$ cat src/rtl/iir_pkg.sv
// Shared definitions for the biquad cascade: sequencer states and coefficient tap order.
package iir_pkg;
   localparam int B0   = 0;
   localparam int B1   = 1;
   localparam int B2   = 2;
   localparam int A1   = 3;
   localparam int A2   = 4;
   localparam int TAPS = 5;

   typedef enum logic [1:0] {
      IDLE,
      MAC,
      OUT
   } state_e;
endpackage

$ cat src/rtl/iir_mac.sv
// Shared multiply-accumulate: one signed product per cycle into a guard-bit accumulator,
// with the round-half-up / saturate view of the running sum available combinationally.
module iir_mac
   import iir_pkg::*;
#(
   parameter int WIDTH = 16,
   parameter int FRAC  = 14
) (
   input  logic                    clk,
   input  logic                    rst_n,
   input  logic                    en_i,
   input  logic                    first_i,
   input  logic                    sub_i,
   input  logic signed [WIDTH-1:0] coef_i,
   input  logic signed [WIDTH-1:0] data_i,
   output logic signed [WIDTH-1:0] res_o
);
   localparam int ACC_W = 2*WIDTH + 3;
   localparam logic signed [ACC_W-1:0] RND  = ACC_W'(1) << (FRAC-1);
   localparam logic signed [ACC_W-1:0] MAXV = {{(ACC_W-WIDTH+1){1'b0}}, {(WIDTH-1){1'b1}}};
   localparam logic signed [ACC_W-1:0] MINV = {{(ACC_W-WIDTH+1){1'b1}}, {(WIDTH-1){1'b0}}};

   function automatic logic signed [WIDTH-1:0] round_sat(input logic signed [ACC_W-1:0] v);
      logic signed [ACC_W-1:0] r;
      r = (v + RND) >>> FRAC;
      if (r > MAXV)      round_sat = MAXV[WIDTH-1:0];
      else if (r < MINV) round_sat = MINV[WIDTH-1:0];
      else               round_sat = r[WIDTH-1:0];
   endfunction

   logic signed [2*WIDTH-1:0] prod;
   logic signed [ACC_W-1:0]   prod_ext;
   logic signed [ACC_W-1:0]   acc_d;
   logic signed [ACC_W-1:0]   acc_q;

   // The first tap of a section restarts the sum instead of adding to the previous one.
   always_comb begin
      prod     = (2*WIDTH)'(coef_i) * (2*WIDTH)'(data_i);
      prod_ext = ACC_W'(prod);
      acc_d    = (first_i ? {ACC_W{1'b0}} : acc_q) + (sub_i ? -prod_ext : prod_ext);
      res_o    = round_sat(acc_d);
   end

   always_ff @(posedge clk or negedge rst_n) begin
      if (!rst_n)    acc_q <= '0;
      else if (en_i) acc_q <= acc_d;
   end
endmodule

$ cat src/rtl/iir_biquad_cascade.sv
// Cascade of direct-form-I biquads time-multiplexed onto one MAC, five taps per section.
module iir_biquad_cascade
   import iir_pkg::*;
#(
   parameter int WIDTH    = 16,
   parameter int FRAC     = 14,
   parameter int N_STAGES = 3
) (
   input  logic                                  CLK,
   input  logic                                  rst_n,
   input  logic                                  clear,
   input  logic                                  bypass,
   input  logic                                  coeff_wr,
   input  logic [$clog2(TAPS*N_STAGES)-1:0]      coeff_addr,
   input  logic signed [WIDTH-1:0]               coeff_data,
   output logic                                  coeff_err,
   input  logic                                  in_valid,
   output logic                                  in_ready,
   input  logic signed [WIDTH-1:0]               x_in,
   output logic                                  out_valid,
   output logic signed [WIDTH-1:0]               y_out
);
   localparam int NCOEF = TAPS * N_STAGES;
   localparam int AW    = $clog2(NCOEF);
   localparam int SW    = (N_STAGES > 1) ? $clog2(N_STAGES) : 1;
   localparam logic signed [WIDTH-1:0] UNITY = WIDTH'(1) << FRAC;

   state_e            state_q, state_d;
   logic [2:0]        tap_q, tap_d;
   logic [SW-1:0]     stg_q, stg_d;

   logic signed [WIDTH-1:0] coef_q [NCOEF];
   logic signed [WIDTH-1:0] x1_q [N_STAGES];
   logic signed [WIDTH-1:0] x2_q [N_STAGES];
   logic signed [WIDTH-1:0] y1_q [N_STAGES];
   logic signed [WIDTH-1:0] y2_q [N_STAGES];
   logic signed [WIDTH-1:0] sec_q;
   logic signed [WIDTH-1:0] y_q;
   logic                    err_q;

   logic                    accept, wr_ok, sec_done, last_stg, mac_en;
   logic [AW-1:0]           cidx;
   logic signed [WIDTH-1:0] operand, mac_res;

   assign in_ready  = rst_n && (state_q == IDLE) && !clear;
   assign accept    = in_valid && in_ready;
   assign last_stg  = (stg_q == SW'(N_STAGES-1));
   assign mac_en    = (state_q == MAC) && !clear;
   assign sec_done  = mac_en && (tap_q == 3'(A2));
   assign wr_ok     = coeff_wr && (state_q == IDLE) && !accept && (int'(coeff_addr) < NCOEF);
   assign cidx      = AW'(int'(stg_q) * TAPS + int'(tap_q));
   assign out_valid = (state_q == OUT) && !clear;
   assign y_out     = y_q;
   assign coeff_err = err_q;

   always_comb begin
      operand = sec_q;
      case (tap_q)
         3'(B1):  operand = x1_q[stg_q];
         3'(B2):  operand = x2_q[stg_q];
         3'(A1):  operand = y1_q[stg_q];
         3'(A2):  operand = y2_q[stg_q];
         default: operand = sec_q;
      endcase
   end

   iir_mac #(.WIDTH(WIDTH), .FRAC(FRAC)) u_mac (
      .clk     (CLK),
      .rst_n   (rst_n),
      .en_i    (mac_en),
      .first_i (tap_q == 3'(B0)),
      .sub_i   (tap_q >= 3'(A1)),
      .coef_i  (coef_q[cidx]),
      .data_i  (operand),
      .res_o   (mac_res)
   );

   always_comb begin
      state_d = state_q;
      tap_d   = tap_q;
      stg_d   = stg_q;
      case (state_q)
         IDLE: if (accept) begin
            state_d = bypass ? OUT : MAC;
            tap_d   = '0;
            stg_d   = '0;
         end
         MAC: if (tap_q == 3'(A2)) begin
            tap_d = '0;
            if (last_stg) state_d = OUT;
            else          stg_d   = stg_q + 1'b1;
         end else begin
            tap_d = tap_q + 3'd1;
         end
         OUT:     state_d = IDLE;
         default: state_d = IDLE;
      endcase
      // Flush wins over everything, abandoning any sample in flight.
      if (clear) begin
         state_d = IDLE;
         tap_d   = '0;
         stg_d   = '0;
      end
   end

   always_ff @(posedge CLK or negedge rst_n) begin
      if (!rst_n) begin
         state_q <= IDLE;
         tap_q   <= '0;
         stg_q   <= '0;
      end else begin
         state_q <= state_d;
         tap_q   <= tap_d;
         stg_q   <= stg_d;
      end
   end

   always_ff @(posedge CLK or negedge rst_n) begin
      if (!rst_n) begin
         for (int i = 0; i < NCOEF; i++) coef_q[i] <= (i % TAPS == B0) ? UNITY : '0;
         for (int s = 0; s < N_STAGES; s++) begin
            x1_q[s] <= '0;
            x2_q[s] <= '0;
            y1_q[s] <= '0;
            y2_q[s] <= '0;
         end
         sec_q <= '0;
         y_q   <= '0;
         err_q <= 1'b0;
      end else begin
         err_q <= coeff_wr && !wr_ok;
         if (wr_ok) coef_q[coeff_addr] <= coeff_data;
         if (accept) begin
            sec_q <= x_in;
            if (bypass) y_q <= x_in;
         end
         if (clear) begin
            for (int s = 0; s < N_STAGES; s++) begin
               x1_q[s] <= '0;
               x2_q[s] <= '0;
               y1_q[s] <= '0;
               y2_q[s] <= '0;
            end
         end else if (sec_done) begin
            // Section result doubles as the next section's input.
            x2_q[stg_q] <= x1_q[stg_q];
            x1_q[stg_q] <= sec_q;
            y2_q[stg_q] <= y1_q[stg_q];
            y1_q[stg_q] <= mac_res;
            sec_q       <= mac_res;
            if (last_stg) y_q <= mac_res;
         end
      end
   end
endmodule

$ cat config.mk
export PLATFORM = asap7
export DESIGN_NAME = iir_biquad_cascade
export DESIGN_NICKNAME = d
export VERILOG_FILES = /design/src/rtl/iir_pkg.sv /design/src/rtl/iir_mac.sv /design/src/rtl/iir_biquad_cascade.sv
export SDC_FILE = /design/constraint.sdc
export NUM_CORES = 2
export LEC_CHECK = 0
export BUFFER_PORTS_ARGS = -buffer_cell BUFx2_ASAP7_75t_R
export CELL_PAD_IN_SITES_DETAIL_PLACEMENT = 0
export CELL_PAD_IN_SITES_GLOBAL_PLACEMENT = 2
export CORE_AREA = 2 2 66.9 34.7
export CORNER = WC
export CTS_BUF_LIST = BUFx4_ASAP7_75t_R BUFx8_ASAP7_75t_R
export CTS_CLUSTER_DIAMETER = 50
export DETAILED_ROUTE_END_ITERATION = 10
export DIE_AREA = 0 0 68.9 36.7
export GPL_TIMING_DRIVEN = 0
export HOLD_SLACK_MARGIN = 2.0
export PLACE_DENSITY_LB_ADDON = 0.2
export SYNTH_ARGS = -nofsm -noshare
export SYNTH_HDL_FRONTEND = slang
export SYNTH_SLANG_ARGS = --single-unit
$ cat constraint.sdc
# times in ps, capacitances in fF
create_clock -name CLK -period 5860 [get_ports CLK]
set_input_delay 1172 -clock CLK [delete_from_list [all_inputs] [get_ports CLK]]
set_output_delay 1172 -clock CLK [all_outputs]
set_load 0.5 [all_outputs]
==> results.json <==
{
  "ant_nets": 0,
  "rr_worst_depth": 51,
  "rrSetupSlack_ps": 2579,
  "vias": 49510,
  "rows": 120,
  "synth_comb_area_leader": "compound AO/OA/AOI/OAI gates",
  "setup_tns_ps": 0,
  "hold_viol": 0,
  "drc": 0,
  "cts_buffers": 67,
  "die_h_um": 36.70,
  "port_buffers": 58,
  "grt_max_degree": 69,
  "start_util": 0.2996,
  "hold_buffers": 0,
  "tightest_slew_ps": 239.4,
  "crit_slowest_cell": "FAx1",
  "synth_fa_ha_area_frac": 0.08697,
  "wirelength_mm": 21.08,
  "finalCriticalPeriod_ps": 3281,
  "crit_arrival_ps": 3384,
  "ys_seq_elements": 507,
  "crit_fanout": 10,
  "endpoint": "y_out[0]$_DFF_PN0_",
  "synth_area_per_cell_um2": 0.1307,
  "syn2layout_area_growth_pct": 9.509,
  "critPathKind": "flop to flop",
  "overflow": 0,
  "rsz0062_at_grt": "false",
  "post_cts.repair.setup_buffers": 0,
  "synth_compound_area_frac": 0.2467,
  "netlist_area_um2": 629.0,
  "cts_tree": "built",
  "cpPeakStageDelay_ps": 142,
  "seq_area_frac_synth": 0.3056,
  "synthCells": 4814,
  "drive_gt1_frac": 0.3380,
  "synth_flop_cell": "DFFASRHQNx1",
  "drt-initial-drc-count": 1400,
  "min_path_type": "flop to flop",
  "setup_violations": 0,
  "die_w_um": 68.90,
  "grt_pass1_wl_mm": 29.57,
  "fin_crit_sh": 0.5599,
  "status": "finished clean",
  "dp_cells": 5750,
  "ys_top_cells_by_area": "DFFASRHQNx1 31%, FAx1 7.8%, OA21x2 5.9%, AND2x2 5.7%, AO21x1 5.5%",
  "viasPerCell": 8.437,
  "yosys_warnings": 1,
  "dp_hpwl_mm": 16.43,
  "cts_root_buf": "BUFx8",
  "die_area_um2": 2529,
  "path_clk_slew_ps": 23,
  "worstReg2RegStart": "stg_q[0]$_DFFE_PN0P_",
  "fp.coreArea_um2": 2100,
  "grt_usage": 0.09678,
  "final_common_cell": "INVx1",
  "mostFrequentLayoutCells": "516 x INVx1, 507 x DFFASRHQNx1, 507 x TIEHIx1",
  "ctsHtreeMaxLevel": 3,
  "fin_cells": 5868,
  "startpoint": "stg_q[0]$_DFFE_PN0P_",
  "cts_max_path_buffers": 3,
  "diodes": 0,
  "cts.repair.resized": 0,
  "nFillCells": 10060,
  "clock_latency_ps": 143,
  "grt_pass1_vias": 42740,
  "fmax_ghz": 0.3048,
  "synth_cell_types": 50,
  "synth_largest_area_cell": "DFFASRHQNx1",
  "finalMaxSlewViolations": 0,
  "relSlewSlack": 0.2517,
  "setup.worst_path.end_class": "flop",
  "cts_sinks": 507,
  "crit_required_ps": 5963,
  "yosys.area.top_type_share": 0.3056,
  "synth-xor-area-share": 0.06076,
  "wl_per_cell_um": 3.592,
  "rr_endpoint": "y_out[0]$_DFF_PN0_",
  "cp-start-kind": "flop",
  "drv_cap": 0,
  "drtPass1Iterations": 4,
  "gp_congestion": 0.5882,
  "synthSimpleGateAreaFrac": 0.2218,
  "clock_skew_ps": 14.18,
  "fin_nets": 5740,
  "async_flop_share": 1.000,
  "ioPinCount": 61
}
[final cells by class]
class,count,area (um^2),area share
multi-input cells,3440,387.6,0.5628
inverters,517,22.64,0.03287
clock buffers,105,16.62,0.02413
flip-flops and latches,507,192.2,0.2790
repair buffers,68,8.704,0.01264
tie cells,507,22.18,0.03220
clock inverters,13,1.793,0.002604
well taps,362,10.56,0.01533
plain buffers,349,26.45,0.03840
[worst max-delay path, delay by kind of cell, from the launching register on]
kind | cells | cell delay [ps]
buffers and inverters | 14 | 771
and+or+nand+nor | 13 | 758
adders and majority gates | 7 | 736
AOI/OAI and AO/OA | 13 | 576
xor gates and xnor gates | 4 | 261
DFF | 1 | 103
[layer usage]
metal,share of wire,vias to the layer above,routed length [um],global-route usage
M1,-,16470,-,-
M2,0.45,29580,9476,0.2615
M3,0.42,3215,8872,0.1668
M4,0.11,244,2323,0.03666
M5,0.018,4,385,0.01232
M6,0.00090,0,19,0
M7,0,-,0,0
[Yosys cell counts (12+ instances only)]
master / instances
AO221x1: 78
OR4x1: 49
FAx1: 241
NOR2x1: 234
OR5x1: 16
MAJx2: 42
INVx1: 516
OR3x1: 185
XNOR2x2: 164
AOI211x1: 16
OA211x2: 120
AO211x2: 18
BUFx2: 326
BUFx3: 12
DFFASRHQNx1: 507
AND3x1: 141
OR2x2: 65
AND4x1: 39
XOR2x2: 71
NOR3x1: 14
OAI21x1: 177
OA21x2: 362
AO21x1: 397
AND2x2: 411
AOI21x1: 46
OA22x2: 19
NAND2x1: 372
OA31x2: 19
AO22x1: 20
OAI22x1: 37
AO32x1: 13
[cells by family (layout without fill, tap and decap cells)]
family | Yosys count | after routing
other | 1 | 507
AND/OR/NAND/NOR | 1550 | 1550
buffers and inverters | 866 | 1052
adder cells (fa/ha/maj) | 283 | 283
AO/OA/AOI/OAI | 1369 | 1369
flip-flops | 507 | 507
XOR/XNOR | 238 | 238
[per-stage QoR]
stage	hold slack (ps)	cell area (um^2)	setup slack (ps)	util
after global routing	87.02	688.8	2459	0.3281
after global placement	83.23	665.9	1291	0.3172
after CTS	84.51	688.8	2606	0.3281
final	85.31	688.8	2579	0.3281
after floorplan	78.83	651.1	3076	-
after detailed placement	83.66	670.4	2615	0.3193
[worst min-delay path by stage]
stage	from	endpoint	slack, ps	cells after the start
floorplan	y1_q[47]$_DFFE_PN0P_	y1_q[47]$_DFFE_PN0P_	79	1
global placement	y1_q[47]$_DFFE_PN0P_	y1_q[47]$_DFFE_PN0P_	83	1
detailed placement	y1_q[47]$_DFFE_PN0P_	y1_q[47]$_DFFE_PN0P_	84	1
CTS	y1_q[47]$_DFFE_PN0P_	y1_q[47]$_DFFE_PN0P_	85	1
global route	y1_q[47]$_DFFE_PN0P_	y1_q[47]$_DFFE_PN0P_	87	1
finish	y1_q[47]$_DFFE_PN0P_	y1_q[47]$_DFFE_PN0P_	85	1
[sequential cells by signal (all words and copies together), names as in the netlist, 3 cells and up]
name,cells
coef_q,240
sec_q,16
tap_q,3
u_mac.acc_q,35
x1_q,48
x2_q,48
y1_q,48
y2_q,48
y_out,16
Power is left out: the tool's default activity adds up to more than one toggle a clock period on the data nets, which glitch-free logic cannot reach.
